===== src/rtl/mmio_arb_pkg.sv =====
// Shared types and default widths for the two-requester mapped-register bus arbiter.
package mmio_arb_pkg;

  localparam int unsigned DefAddrW       = 14;
  localparam int unsigned DefDataW       = 16;
  localparam int unsigned DefStarveLimit = 4;
  localparam int unsigned StarveCntW     = 4;

  typedef enum logic [1:0] {StIdle, StXfer, StAck} arb_state_e;
  typedef enum logic [1:0] {OwnNone, OwnCore, OwnDbg} arb_owner_e;

endpackage


===== src/rtl/mmio_arb_starve_ctr.sv =====
// Saturating count of consecutive debug grants that the core lost; clear wins over hold and inc.
module mmio_arb_starve_ctr
  import mmio_arb_pkg::*;
#(
  parameter int unsigned Limit = DefStarveLimit
) (
  input  logic clk_i,
  input  logic rst_i,
  input  logic inc_i,
  input  logic clr_i,
  input  logic hold_i,
  output logic at_limit_o
);

  logic [StarveCntW-1:0] cnt_q, cnt_d;

  assign at_limit_o = (cnt_q == StarveCntW'(Limit));

  always_comb begin
    cnt_d = cnt_q;
    if (clr_i) begin
      cnt_d = '0;
    end else if (inc_i && !hold_i && !at_limit_o) begin
      cnt_d = cnt_q + 1'b1;
    end
  end

  always_ff @(posedge clk_i) begin
    if (rst_i) begin
      cnt_q <= '0;
    end else begin
      cnt_q <= cnt_d;
    end
  end

endmodule


===== src/rtl/mmio_bus_arbiter.sv =====
// Debug-priority arbiter for the mapped-register bus, one strobe per transfer, IDLE->XFER->ACK.
// Optional debug bus lock enabled by defining MMIO_ARB_LOCK_EN.
module mmio_bus_arbiter
  import mmio_arb_pkg::*;
#(
  parameter int unsigned ADDR_W       = DefAddrW,
  parameter int unsigned DATA_W       = DefDataW,
  parameter int unsigned STARVE_LIMIT = DefStarveLimit
) (
  input  logic              i_clk,
  input  logic              i_rst,
  input  logic              i_coreReq,
  input  logic [ADDR_W-1:0] i_coreAddr,
  input  logic              i_coreWrEn,
  input  logic [DATA_W-1:0] i_coreData,
  output logic              o_coreAck,
  output logic [DATA_W-1:0] o_coreData,
  input  logic              i_dbgReq,
  input  logic [ADDR_W-1:0] i_dbgAddr,
  input  logic              i_dbgWrEn,
  input  logic [DATA_W-1:0] i_dbgData,
  output logic              o_dbgAck,
  output logic [DATA_W-1:0] o_dbgData,
`ifdef MMIO_ARB_LOCK_EN
  input  logic              i_dbgLock,
`endif
  output logic [ADDR_W-1:0] o_memAddr,
  output logic [DATA_W-1:0] o_memDataIn,
  output logic              o_memWrEn,
  output logic              o_memRdEn,
  input  logic [DATA_W-1:0] i_memDataOut,
  output logic              o_busy
);

  arb_state_e        state_q, state_d;
  arb_owner_e        owner_q, owner_d;
  logic [ADDR_W-1:0] addr_q, addr_d;
  logic [DATA_W-1:0] wdata_q, wdata_d;
  logic [DATA_W-1:0] rdata_q, rdata_d;
  logic              wr_q, wr_d;

  logic dbg_win, core_win, lock_act, at_limit;
  logic starve_inc, starve_clr;

`ifdef MMIO_ARB_LOCK_EN
  assign lock_act = i_dbgLock && i_dbgReq;
`else
  assign lock_act = 1'b0;
`endif

  always_comb begin
    state_d  = state_q;
    owner_d  = owner_q;
    addr_d   = addr_q;
    wdata_d  = wdata_q;
    wr_d     = wr_q;
    rdata_d  = rdata_q;
    dbg_win  = 1'b0;
    core_win = 1'b0;
    case (state_q)
      StIdle: begin
        dbg_win  = i_dbgReq && (!i_coreReq || lock_act || !at_limit);
        core_win = i_coreReq && !dbg_win;
        if (dbg_win) begin
          owner_d = OwnDbg;
          addr_d  = i_dbgAddr;
          wdata_d = i_dbgData;
          wr_d    = i_dbgWrEn;
          state_d = StXfer;
        end else if (core_win) begin
          owner_d = OwnCore;
          addr_d  = i_coreAddr;
          wdata_d = i_coreData;
          wr_d    = i_coreWrEn;
          state_d = StXfer;
        end
      end
      StXfer: begin
        // Writes return zero so the ack data is never stale.
        rdata_d = wr_q ? '0 : i_memDataOut;
        state_d = StAck;
      end
      StAck:   state_d = StIdle;
      default: state_d = StIdle;
    endcase
  end

  // Counter only moves in IDLE: dbg_win/core_win are zero elsewhere.
  assign starve_inc = dbg_win && i_coreReq && !lock_act;
  assign starve_clr = (state_q == StIdle) && (core_win || !i_coreReq);

  mmio_arb_starve_ctr #(
    .Limit(STARVE_LIMIT)
  ) u_starve_ctr (
    .clk_i     (i_clk),
    .rst_i     (i_rst),
    .inc_i     (starve_inc),
    .clr_i     (starve_clr),
    .hold_i    (lock_act),
    .at_limit_o(at_limit)
  );

  always_ff @(posedge i_clk) begin
    if (i_rst) begin
      state_q <= StIdle;
      owner_q <= OwnNone;
      addr_q  <= '0;
      wdata_q <= '0;
      rdata_q <= '0;
      wr_q    <= 1'b0;
    end else begin
      state_q <= state_d;
      owner_q <= owner_d;
      addr_q  <= addr_d;
      wdata_q <= wdata_d;
      rdata_q <= rdata_d;
      wr_q    <= wr_d;
    end
  end

  assign o_memAddr   = addr_q;
  assign o_memDataIn = wdata_q;
  assign o_memWrEn   = (state_q == StXfer) && wr_q;
  assign o_memRdEn   = (state_q == StXfer) && !wr_q;
  assign o_coreAck   = (state_q == StAck) && (owner_q == OwnCore);
  assign o_dbgAck    = (state_q == StAck) && (owner_q == OwnDbg);
  assign o_coreData  = o_coreAck ? rdata_q : '0;
  assign o_dbgData   = o_dbgAck ? rdata_q : '0;
  assign o_busy      = (state_q != StIdle);

endmodule


===== config.mk =====
export PLATFORM = asap7
export DESIGN_NAME = mmio_bus_arbiter
export DESIGN_NICKNAME = d
export VERILOG_FILES = /design/src/rtl/mmio_arb_pkg.sv /design/src/rtl/mmio_arb_starve_ctr.sv /design/src/rtl/mmio_bus_arbiter.sv
export SDC_FILE = /design/constraint.sdc
export NUM_CORES = 1
export LEC_CHECK = 0
export BUFFER_PORTS_ARGS = -buffer_cell BUFx2_ASAP7_75t_R
export CAP_MARGIN = 15
export CORE_UTILIZATION = 49
export CORNER = TC
export DETAILED_ROUTE_END_ITERATION = 6
export GPL_TIMING_DRIVEN = 1
export PLACE_DENSITY_LB_ADDON = 0.3
export RECOVER_POWER = 25
export SLEW_MARGIN = 30
export SYNTH_ARGS = -nofsm -noshare
export SYNTH_HDL_FRONTEND = slang
export SYNTH_SLANG_ARGS = --single-unit
export TNS_END_PERCENT = 10

===== constraint.sdc =====
# times in ps, capacitances in fF
create_clock -name i_clk -period 268 [get_ports i_clk]
set_clock_uncertainty 5 [all_clocks]
set_input_delay 0 -clock i_clk [delete_from_list [all_inputs] [get_ports i_clk]]
set_output_delay 0 -clock i_clk [all_outputs]
set_load 5 [all_outputs]

## Yosys cells after proc, flatten, opt, wreduce, memory -nomap -nowiden

Index checks and enable logic that the tools add are counted.

| cells by class | value |
|---|---|
| $add $sub $neg | 1 |
| equal/unequal tests | 6 |
| muxes and demuxes | 15 |
| reductions and logical operators | 20 |

Operators by type and width:

| kind | number |
|---|---|
| $mux W16 | 5 |
| $mux W14 | 2 |
| $logic_and A1 B1 Y1 | 9 |
| $mux W2 | 3 |
| $add A4 B1 Y4 const B | 1 |
| $eq A2 B1 Y1 const B | 2 |
| $eq A2 B2 Y1 const B | 2 |
| $eq A4 B3 Y1 const B | 1 |
| $logic_not A1 Y1 | 4 |
| $mux W1 | 4 |
| $pmux W2 S2 | 1 |
| $reduce_bool A2 Y1 | 2 |
| $ne A3 B3 Y1 const B | 1 |
| $logic_not A2 Y1 | 1 |
| $logic_or A1 B1 Y1 | 2 |
| $reduce_and A2 Y1 | 1 |
| $reduce_or A2 Y1 | 1 |

| word-level totals | value |
|---|---|
| flip-flop bits (word level) | 55 |
| input port bits | 82 |
| output and inout port bits | 67 |
| logic and storage cells | 49 |

## Logic depth before layout (Yosys ltp)

Gate-level depths: netlist of the first run.

| logic depth | value |
|---|---|
| depth after elaboration | 10 |
| gate-level depth with buffers | 6 |
| mapped depth without buffers | 5 |

## Modules after synthesis

A second synthesis of the first run with hierarchy kept.

| unflattened totals | value |
|---|---|
| cell total of the unflattened synthesis | 402 |
| area, all modules | 50.680 µm² |

Modules (own cells, without submodules):

| module | times used | cells an instance | area each (µm²) | sequential area each (µm²) |
|---|---|---|---|---|
| mmio_bus_arbiter | 1 | 381 | 47.808 | 14.872 |
| mmio_arb_starve_ctr | 1 | 21 | 2.872 | 1.166 |

## Worst setup path before layout of the first run

No wires, ideal clock.

| path | value |
|---|---|
| path type | flip-flop to flip-flop |
| start point | register state_q[1] |
| end point | register wdata_q[2] (netlist: o_memDataIn[2]) |
| setup time | 6.8 ps |
| data arrival time | 230.7 ps |
| required time | 256.2 ps |
| setup slack | 25.5 ps |
| cell stages (with the launch flop) | 7 |
| buffers on the path | 1 |
| period minus slack after synthesis | 242.5 ps |
| cell sequence | DFFHQNx1 AND2x4 INVx5 AO21x2 BUFx6f AO221x1 OA211x2 |

| between the ends | value |
|---|---|
| longest elaborated chain between the ends | 2 |

RTL lines:

| element | RTL line | text |
|---|---|---|
| from (decl) | mmio_bus_arbiter.sv:35 | `arb_state_e state_q, state_d;` |
| from (signal assigned) | mmio_bus_arbiter.sv:105 | `state_q <= StIdle;` |
| from (signal assigned) | mmio_bus_arbiter.sv:112 | `state_q <= state_d;` |
| $logic_not A2 Y1 | mmio_bus_arbiter.sv:60 | `case (state_q)` |
| $reduce_and A2 Y1 (no line) | -- |  |
| to (signal assigned) | mmio_bus_arbiter.sv:115 | `wdata_q <= wdata_d;` |
| to (decl) | mmio_bus_arbiter.sv:38 | `logic [DATA_W-1:0] wdata_q, wdata_d;` |

Every way passes these cells.
A chain may end at the register's enable or synchronous reset.

## Worst setup path in the final report of the first run

| path | value |
|---|---|
| start point | register state_q[1] |
| end point | output port o_coreData[2] |

| between the ends | value |
|---|---|
| longest elaborated chain between the ends | 3 |

RTL lines:

| element | RTL line | text |
|---|---|---|
| $eq A2 B2 Y1 | mmio_bus_arbiter.sv:125 | `assign o_coreAck = (state_q == StAck) && (owner_q == OwnCore);` |
| $logic_and A1 B1 Y1 | mmio_bus_arbiter.sv:125 |  |
| $mux W16 | mmio_bus_arbiter.sv:127 | `assign o_coreData = o_coreAck ? rdata_q : '0;` |
| to (decl) | mmio_bus_arbiter.sv:17 | `output logic [DATA_W-1:0] o_coreData,` |

Every way passes these cells.

==> results of run 1 <==
critical path: cells and delay by family (launching register included):
family | cells | cell delay [ps]
AND/OR/NAND/NOR | 2 | 71
buffers and inverters | 2 | 50
flip-flops | 1 | 78
worst max path at each step:
stage	startpoint	to	slack [ps]	cells after the start
finish	state_q[1]$_SDFFE_PP0P_	o_coreData[2]	-0.8	4
global route	state_q[1]$_SDFFE_PP0P_	o_coreData[2]	-7	4
CTS	state_q[1]$_SDFFE_PP0P_	o_coreData[15]	0.2	4
detailed placement	state_q[1]$_SDFFE_PP0P_	o_memDataIn[14]$_SDFFE_PP0P_	11	5
global placement	state_q[1]$_SDFFE_PP0P_	o_memDataIn[0]$_SDFFE_PP0P_	14	5
floorplan	state_q[1]$_SDFFE_PP0P_	o_memDataIn[2]$_SDFFE_PP0P_	26	6
cells in the mapped netlist:
cell type / number / area [um2]
AND2x2: 38 / 3.32
AND2x4: 1 / 0.146
AND3x1: 21 / 1.84
AND4x1: 1 / 0.102
AND4x2: 1 / 0.117
AO21x1: 1 / 0.0875
AO21x2: 1 / 0.102
AO221x1: 31 / 4.52
AO31x2: 1 / 0.233
AO32x1: 2 / 0.233
BUFx2: 23 / 1.68
BUFx3: 3 / 0.262
BUFx6f: 3 / 0.437
DFFHQNx1: 55 / 16.0
INVx1: 42 / 1.84
INVx5: 1 / 0.102
NAND3x2: 1 / 0.292
NOR2x1: 48 / 4.20
OA211x2: 31 / 3.62
OA21x2: 19 / 1.94
OR4x2: 2 / 0.233
OR5x1: 1 / 0.117
XNOR2x2: 3 / 0.481
cell families after synthesis:
kind of cell    after synthesis  share of synthesized area
compound gates               86                      0.256
flops                        55                      0.382
simple gates                114                      0.247
buf+inv                      72                      0.103
xor+xnor                      3                     0.0115
routing by layer:
| metal | share of wire | GRT usage | routed length, um | vias up |
|---|---|---|---|---|
| M6 | 0 | 0 | 0 | 0 |
| M7 | 0 | 0 | 0 | - |
| M3 | 0.48 | 0.197 | 510 | 333 |
| M4 | 0.15 | 0.0552 | 158 | 83 |
| M2 | 0.31 | 0.183 | 330 | 1974 |
| M1 | - | - | - | 1598 |
| M5 | 0.065 | 0.0412 | 70 | 0 |
flip-flops by register name, indices dropped and copies added, names as in the netlist:
signal,count
u_starve_ctr.cnt_q,4
rdata_q,16
wr_q,1
o_memAddr,14
owner_q,2
o_memDataIn,16
state_q,2
final cells by class:
| cell class | count | share of cell area |
|---|---|---|
| Clock buffer | 7 | 0.0111 |
| Timing Repair Buffer | 253 | 0.316 |
| Sequential cell | 55 | 0.259 |
| Inverter | 43 | 0.0314 |
| Tap cell | 66 | 0.0311 |
| Multi-Input combinational cell | 204 | 0.351 |
through the flow:
step | total power [mW] | utilization | instance area (um2)
2_1_floorplan | 0.422 | - | 41.9
3_3_place_gp | 0.465 | 0.652 | 53.3
3_5_place_dp | 0.466 | 0.652 | 53.3
4_1_cts | 0.590 | 0.735 | 60.1
5_1_grt | 0.610 | 0.756 | 61.8
6_report | 0.595 | 0.756 | 61.8
where the power goes:
part | switching [mW] | internal [mW]
Clock | 0.0723 | 0.0416
Sequential | 0.0135 | 0.271
Combinational | 0.0951 | 0.101
repair_timing:
| item | CTS | global route |
|---|---|---|
| pin swaps | 2 | 2 |
| setup buffers | 4 | 1 |
| gates resized for setup | 2 | 35 |
| hold endpoints to repair | 52 | 14 |
| hold buffers | 76 | 14 |
| setup endpoints to repair | 34 | 67 |
| gates cloned | 0 | 1 |
==> impl_results.md, run 1 <==
* CORE AREA at 81.8 um2
* Rows at 33
* Layout cell share with drive strength beyond 1 at 0.641
* CTS tree: done
* Synthesized area at 41.9 um2
* Final wirelength at 1.07 mm
* Seq cells post-synth at 55
* Status: complete, but fails checks
* Commonest cells after routing, fill and taps aside: 209 x BUFx2, 55 x DFFHQNx1, 48 x NOR2x1
* Crit-path max cell delay at 78 ps
* Leak at 57.8 nW
* Port Buffers at 148
* Remaining Overflow, GRT at 0
* CP startpoint kind: flip-flop
* Setup WS pre-CTS at 11.1 ps
* Antenna cells at 0
* CP max-delay cell: DFFHQNx1
* Detailed Route Iter0 Violations at 104
* Slew headroom at 0.587
* Final Hold Viols at 0
* Syn. warnings at 1
* Clk sink count at 55
* Number of buffers created by CTS at 5
* Worst hold margin at 1.39 ps
* Minimum clock period at 269 ps
* GR Util All Layers at 0.0973
* Routed length per instance at 1.70 um
* Gate Count Post-Synth at 330
* CTS Buffer Depth at 2
* Full die area at 127 um2
* Req. time, crit path at 263 ps
* H-tree levels at 2
* DR vias at 3988
* Hold Path End: o_memDataIn[6]$_SDFFE_PP0P_
* Setup TNS at -0.825 ps
* Worst-path clk slew at 47 ps
* Worst Hold Path Cells at 4
* Register area share after synthesis at 0.382
* Initial Utilization at 0.513
* Failing checks: setup timing
* Fin nets at 644
* Fillers at 371
* Largest net degree at the start of global routing at 52
* Die height at 11.3 um
* CP Capture Type: primary output
* RSZ-0062 raised after global routing: yes
* Drt pass-1 iters at 4
* DRC Markers at 0
* Commonest non-fill, non-tap cell in the layout: BUFx2
* Max Fclk at 3720 MHz
* Power Dens Cells at 9630 nW/um2
* Clock Latency Late Sink at 58 ps
* HP Class: in2reg
* First-pass GRT wire length at 1.61 mm
* Area growth syn-to-layout at 47.5%
* Worst R2R End: rdata_q[0]$_SDFFE_PP0P_
* FF/Latch Area at 16.0 um2
* Routability cong. at 0.525
* Syn nets at 412
* Via count of the first global-routing pass at 3739
* Maximum vdd drop at 0.00325 V
* DP Wirelength at 717 um
* Max-cap viol count at 0
* WS Path Type: reg2out
* Post-DRT Antenna Nets at 0
* Number of instances in the placed design at 525
* R2r startpoint: state_q[0]$_SDFFE_PP0P_
* Hold path startpoint: i_dbgData[6]
* Post-route insts no fill at 628
* Synth cell types at 23
* Synth Area per Inst at 0.127 um2
* Max FO, Critical Path at 17
* Fin worst setup slack at -0.825 ps
* R2R Setup Slk at 7 ps
* Arrival time worst endpoint at 264 ps
* R2r worst-path depth at 7
* Root Driver: BUFx2
* Count of pins over their slew limit at 0
* Die Wd at 11.3 um
* I/O pin total at 149
* Finish-stage setup viols at 1
* Drt via density at 6.35
* CP cell instances: OR4x2, BUFx12f, NOR2x1, BUFx3
* Area of the multi-input gates at 21.7 um2
* Final period util at 1.00
* Worst slew pin tran at 132 ps
Power figures use the tool's default switching activity.
==> inputs of run 2 (changes only) <==
CORE_UTILIZATION = 50   (was 49)
CTS_BUF_LIST = BUFx2_ASAP7_75t_R   (was unset)
REMOVE_ABC_BUFFERS = 1   (was unset)
==> run 2 against run 1 <==
  * The flow still finishes with violations (setup timing)
  * Worst hold slack got worse by 0.72 ps
  * Setup slack worse by 6.0 ps
  * Critical path type unchanged
  * Largest power group unchanged
  * Final cell count up 6.5%
  * Via count up 7.3%
  * Total power rose by 0.39%
  * Cell area rose by 5.2%
  * Combinational power grew 6%
  * Critical path depth is 1 higher
  * Sequential cell count stayed put
  * Critical endpoint is now o_dbgData[10]
  * Highest routed layer unchanged
  * Sequential share of layout area shrank 1.3 points
  * Maximum frequency is 2.2% lower
==> impl_results.md, run 2 (synthesis results as in run 1) <==
* Largest net degree at the start of global routing at 50 (-3.8%)
* Area of the multi-input gates at 21.8 um2 (+0.34%)
* Crit-path max cell delay at 62 ps (-16 ps)
* H-tree levels at 2 (unchanged)
* Antenna cells at 0 (unchanged)
* R2R Setup Slk at -2 ps (-9 ps)
* Finish-stage setup viols at 34 (+33)
* Die height at 11.2 um (-0.83%)
* CP max-delay cell: DFFHQNx1
* Leak at 61.7 nW (+6.8%)
* Crit path buf inv count at 3 (+1)
* Worst R2R End: o_memDataIn[2]$_SDFFE_PP0P_
* Number of instances in the placed design at 522 (-0.57%)
* Status: complete, but fails checks
* Clk network pwr share at 0.174 (-0.017)
* Slew headroom at 0.676 (+0.0898)
* Remaining Overflow, GRT at 0 (unchanged)
* Die Wd at 11.2 um (-0.83%)
* Drt via density at 6.39 (+0.70%)
* Max FO, Critical Path at 7 (-10)
* Via count of the first global-routing pass at 4041 (+8.1%)
* Routed length per instance at 1.84 um (+7.9%)
* Critical path depth in cells at 5 (+1)
* Power Dens Cells at 9190 nW/um2 (-4.6%)
* Worst-path clk slew at 49 ps (about the same)
* CP Capture Type: primary output
* Port Buffers at 148 (unchanged)
* Fin util at 0.800 (+0.0441)
* FF/Latch Area at 16.1 um2 (about the same)
* DR top layer: M5
* Most used cell, CP: BUFx3
* M2 WL at 381 um (+15%)
* Req. time, crit path at 263 ps (about the same)
* Comb pwr share at 0.348 (+0.018)
* GR Util All Layers at 0.111 (+0.0137)
* Count of pins over their slew limit at 0 (unchanged)
* Clock Latency Late Sink at 60 ps (+2 ps)
* Wire length on M4 at 127 um (-20%)
* CTS Buffer Depth at 2 (unchanged)
* Setup crit end: o_dbgData[10]
* R2r startpoint: state_q[0]$_SDFFE_PP0P_
* Number of buffers created by CTS at 5 (unchanged)
* DRC Markers at 0 (unchanged)
* Final Hold Viols at 0 (unchanged)
* R2r worst-path depth at 6 (-1)
* Setup WS pre-CTS at 19.5 ps (+8.41 ps)
* Fillers at 365 (-1.6%)
* Failing checks: setup timing
* Area growth syn-to-layout at 55.1%
* CTS tree: done
* Max Fclk at 3640 MHz (-2.2%)
* Fin worst setup slack at -6.87 ps (-6.04 ps)
* Max-cap viol count at 0 (unchanged)
* Net Sw Power at 193 uW (+6.5%)
* Root Driver: BUFx2
* WS Path Type: reg2out
* M3 Wirelength at 616 um (+21%)
* DP Wirelength at 729 um (+1.6%)
* HP Class: in2reg
* Arrival time worst endpoint at 270 ps (+6 ps)
* Full die area at 124 um2 (-1.6%)
* Routability cong. at 0.532 (+1.4%)
* Rows at 33 (unchanged)
* CP startpoint kind: flip-flop
* Commonest cells after routing, fill and taps aside: 249 x BUFx2, 54 x DFFHQNx1, 45 x NOR2x1
* DR vias at 4278 (+7.3%)
* Fin nets at 684 (+6.2%)
* Minimum clock period at 275 ps (+6.04 ps)
* Commonest non-fill, non-tap cell in the layout: BUFx2
* Layout cell share with drive strength beyond 1 at 0.673 (+0.0327)
* Final wirelength at 1.23 mm (+15%)
* CORE AREA at 81.3 um2 (-0.59%)
* Post-route insts no fill at 669 (+6.5%)
* Clk sink count at 55 (unchanged)
* Internal Power at 405 uW (-2.3%)
* Worst slew pin tran at 104 ps (-28.7 ps)
* Total Power at 598 uW (+0.39%)
* Sw Ratio at 0.323 (+0.0186)
* Setup TNS at -113 ps (-112 ps)
* Maximum vdd drop at 0.00352 V (+8.4%)
* Drt pass-1 iters at 4 (unchanged)
* CP cell instances: BUFx3, OR4x2, BUFx6f, NOR2x1, BUFx3
* CP top delay family: buffers and inverters
* RSZ-0062 raised after global routing: yes
* Final period util at 1.03 (+0.0225)
* Flop pwr share at 0.478 (about the same)
* Post-DRT Antenna Nets at 0 (unchanged)
* I/O pin total at 149 (unchanged)
* Worst setup path startpoint: state_q[1]$_SDFFE_PP0P_
* Detailed Route Iter0 Violations at 162 (+56%)
* Initial Utilization at 0.516 (+0.00303)
* First-pass GRT wire length at 1.80 mm (+12%)
[run 2: changes by cell type in the layout (fill, tap and decap cells not counted)]
cell      delta
BUFx2       +40
BUFx6f       +6
BUFx3        -4
NOR2x1       -3
NOR2x2       +3
INVx2        +2
AO21x2       -1
BUFx10       -1
BUFx12f      -1
DFFHQNx1     -1
DFFHQNx2     +1
INVx1        -1
INVx4        +1
[run 2: worst min-delay path by stage]
| stage | end | cells after the start | from |
|---|---|---|---|
| floorplan | rdata_q[0]$_SDFFE_PP0P_ | 2 | i_memDataOut[0] |
| global placement | rdata_q[6]$_SDFFE_PP0P_ | 3 | i_memDataOut[6] |
| detailed placement | rdata_q[3]$_SDFFE_PP0P_ | 3 | i_memDataOut[3] |
| CTS | o_memAddr[10]$_SDFFE_PP0P_ | 4 | i_dbgAddr[10] |
| global route | o_memAddr[4]$_SDFFE_PP0P_ | 4 | i_dbgAddr[4] |
| finish | o_memAddr[4]$_SDFFE_PP0P_ | 4 | i_dbgAddr[4] |
[run 2: power groups by stage]
stage,Sequential [mW],Combinational (mW),Clock (mW)
2_1_floorplan,0.295,0.115,0
3_3_place_gp,0.296,0.168,0
3_5_place_dp,0.296,0.170,0
4_1_cts,0.285,0.198,0.104
5_1_grt,0.287,0.216,0.110
6_report,0.285,0.208,0.104
[run 2: what timing repair did]
item                                    4_1_cts  5_1_grt
pin swaps                                     2        1
gates cloned                                  1        1
hold endpoints to repair                     52       26
setup buffers                                 6        2
hold buffers                                102       27
gates resized for setup                      37       13
endpoints found under the setup margin       34       47
[run 2: per-layer routing]
layer	track usage	vias to the layer above
M1	-	1677
M4	0.0359	111
M5	0.0563	0
M2	0.217	2134
M7	0	-
M6	0	0
M3	0.231	356
[run 2: metrics by stage]
step,hold WS [ps],area [um2]
finish,0.672,65.1
global route,0.250,65.1
CTS,0.267,62.4
detailed placement,36.6,53.1
global placement,36.3,53.1
floorplan,19.1,39.6
[run 2: layout make-up]
cell class                 count  area share
clock buffer                   6     0.00672
clock inverter                 2     0.00224
inverter                      43      0.0300
multi-input combinational    203       0.334
sequential                    55       0.247
tap                           66      0.0296
timing repair buffer         294       0.350
[run 2: tightest hold or removal path: cells and delay by family]
| kind | cells | cell delay [ps] |
|---|---|---|
| AND/OR/NAND/NOR | 1 | 17 |
| buffers and inverters | 1 | 15 |
| AO/OA/AOI/OAI | 2 | 54 |
==> inputs of run 3 (changes only) <==
HOLD_SLACK_MARGIN = 3.0   (was unset)
RECOVER_POWER = unset   (was 25)
==> run 3 against run 2 <==
  * The run still ends with setup timing unresolved
  * Largest cell class unchanged
  * Via count grew 1.1%
  * Non-clock buffer count grew 13
  * First-iteration DRC count increased by 10%
  * Count of clock-buffer cells in the layout unchanged
==> impl_results.md, run 3 (synthesis results as in run 1) <==
* Worst slew pin tran at 111 ps (+7.17 ps)
* Largest net degree at the start of global routing at 50 (unchanged)
* DR vias at 4327 (+1.1%)
* Antenna cells at 0 (unchanged)
* Count of pins over their slew limit at 0 (unchanged)
* GR Util All Layers at 0.110 (-0.00109)
* CP Capture Type: primary output
* Max FO, Critical Path at 7 (unchanged)
* Fin nets at 697 (+1.9%)
* Maximum vdd drop at 0.00347 V (-1.3%)
* Post-route cell area at 66.0 um2 (+1.5%)
* DP Wirelength at 729 um (unchanged)
* Root Driver: BUFx2
* Remaining Overflow, GRT at 0 (unchanged)
* Worst-path clk slew at 48 ps (about the same)
* Setup TNS at -118 ps (-5.09 ps)
* Layout cell share with drive strength beyond 1 at 0.680 (+0.00689)
* Clock Latency Late Sink at 60 ps (about the same)
* Fin util at 0.812 (+0.0117)
* Leak at 62.6 nW (+1.4%)
* Setup WS pre-CTS at 19.5 ps (unchanged)
* CP startpoint kind: flip-flop
* Initial Utilization at 0.516 (unchanged)
* Full die area at 124 um2 (unchanged)
* Die height at 11.2 um (unchanged)
* Power Dens Cells at 9110 nW/um2 (-0.82%)
* Worst hold margin at 3.34 ps (+2.67 ps)
* GRT busiest layer: M3
* Arrival time worst endpoint at 272 ps (+2 ps)
* Commonest non-fill, non-tap cell in the layout: BUFx2
* Rows at 33 (unchanged)
* Global Route M2 Usage at 0.219 (+0.00274)
* Max Fclk at 3620 MHz (-0.62%)
* HP Class: in2reg
* Finish-stage setup viols at 31 (-8.8%)
* Area growth syn-to-layout at 57.4%
* Routability cong. at 0.532 (unchanged)
* Final wirelength at 1.26 mm (+2.2%)
* RSZ-0062 raised after global routing: yes
* First-pass GRT wire length at 1.78 mm (-0.89%)
* CP max-delay cell: DFFHQNx1
* DRC Markers at 0 (unchanged)
* Failing checks: setup timing
* CTS Buffer Depth at 2 (unchanged)
* CTS tree: done
* Status: complete, but fails checks
* Most used cell, CP: BUFx3
* Minimum clock period at 277 ps (+1.73 ps)
* Drt via density at 6.34 (-0.78%)
* Max-cap viol count at 0 (unchanged)
* Die Wd at 11.2 um (unchanged)
* Req. time, crit path at 263 ps (about the same)
* Crit-path max cell delay at 62 ps (about the same)
* M4 Use GR at 0.0359 (unchanged)
* WS Path Type: reg2out
* Via count of the first global-routing pass at 4000 (-1.0%)
* Detailed Route Iter0 Violations at 179 (+10%)
* Final period util at 1.03 (+0.00644)
* CORE AREA at 81.3 um2 (unchanged)
* Final Hold Viols at 0 (unchanged)
* CP cell instances: BUFx3, OR4x2, BUFx6f, NOR2x1, BUFx3
* Slew headroom at 0.654 (-0.0224)
* I/O pin total at 149 (unchanged)
* R2R Setup Slk at -1 ps (about the same)
* Fin worst setup slack at -8.59 ps (-1.73 ps)
* Clk sink count at 55 (unchanged)
* Post-DRT Antenna Nets at 0 (unchanged)
* GR Util M3 at 0.230 (-0.00150)
* Drt pass-1 iters at 4 (unchanged)
* Placed cell area at 53.1 um2 (unchanged)
* H-tree levels at 2 (unchanged)
* Commonest cells after routing, fill and taps aside: 262 x BUFx2, 54 x DFFHQNx1, 45 x NOR2x1
* Routed length per instance at 1.84 um (+0.25%)
* Port Buffers at 148 (unchanged)
* Number of buffers created by CTS at 5 (unchanged)
-- run 3: final timing paths --
kind                                start                          end  depth (start not counted)
hold / removal              i_coreAddr[4]    o_memAddr[4]$_SDFFE_PP0P_                          4
hold reg to reg   state_q[0]$_SDFFE_PP0P_      state_q[1]$_SDFFE_PP0P_                          2
setup reg to reg  state_q[0]$_SDFFE_PP0P_  o_memDataIn[9]$_SDFFE_PP0P_                          6
setup / recovery  state_q[1]$_SDFFE_PP0P_                o_dbgData[10]                          5
-- run 3: what timing repair did --
action	4_1_cts	5_1_grt
pin swaps	2	1
cloned	1	1
setup buffers	6	2
endpoints found under the hold margin	52	27
gates resized for setup	37	13
hold buffers	108	34
endpoints found under the setup margin	34	53
-- run 3: metal layers --
layer  vias up  routed length (um)
M4         124                 124
M2        2138                 396
M3         362                 631
M7           -                   0
M5           0                 103
M1        1703                   -
M6           0                   0
-- run 3: final cells by class --
cell class / count / area (um2)
Clock buffer: 6 / 0.437
Clock inverter: 2 / 0.146
Fill cell: 349 / 15.3
Inverter: 43 / 1.95
Multi-Input combinational cell: 203 / 21.8
Sequential cell: 55 / 16.1
Tap cell: 66 / 1.92
Timing Repair Buffer: 307 / 23.7
-- run 3: through the flow --
step | instances | power [mW]
2_1_floorplan | 301 | 0.410
3_3_place_gp | 522 | 0.464
3_5_place_dp | 522 | 0.466
4_1_cts | 645 | 0.588
5_1_grt | 682 | 0.616
6_report | 682 | 0.601
-- run 3: critical path: cells and delay by family, from the launching register on --
family        cells  cell delay, ps
buf+inv           3              79
simple gates      2              66
flops             1              62
-- run 3: report_power, final --
part           switching [mW]  total (mW)  internal (mW)  leakage (nW)
clock network          0.0785       0.104         0.0258         0.563
logic                   0.101       0.212          0.110          49.6
registers              0.0142       0.286          0.271          12.4
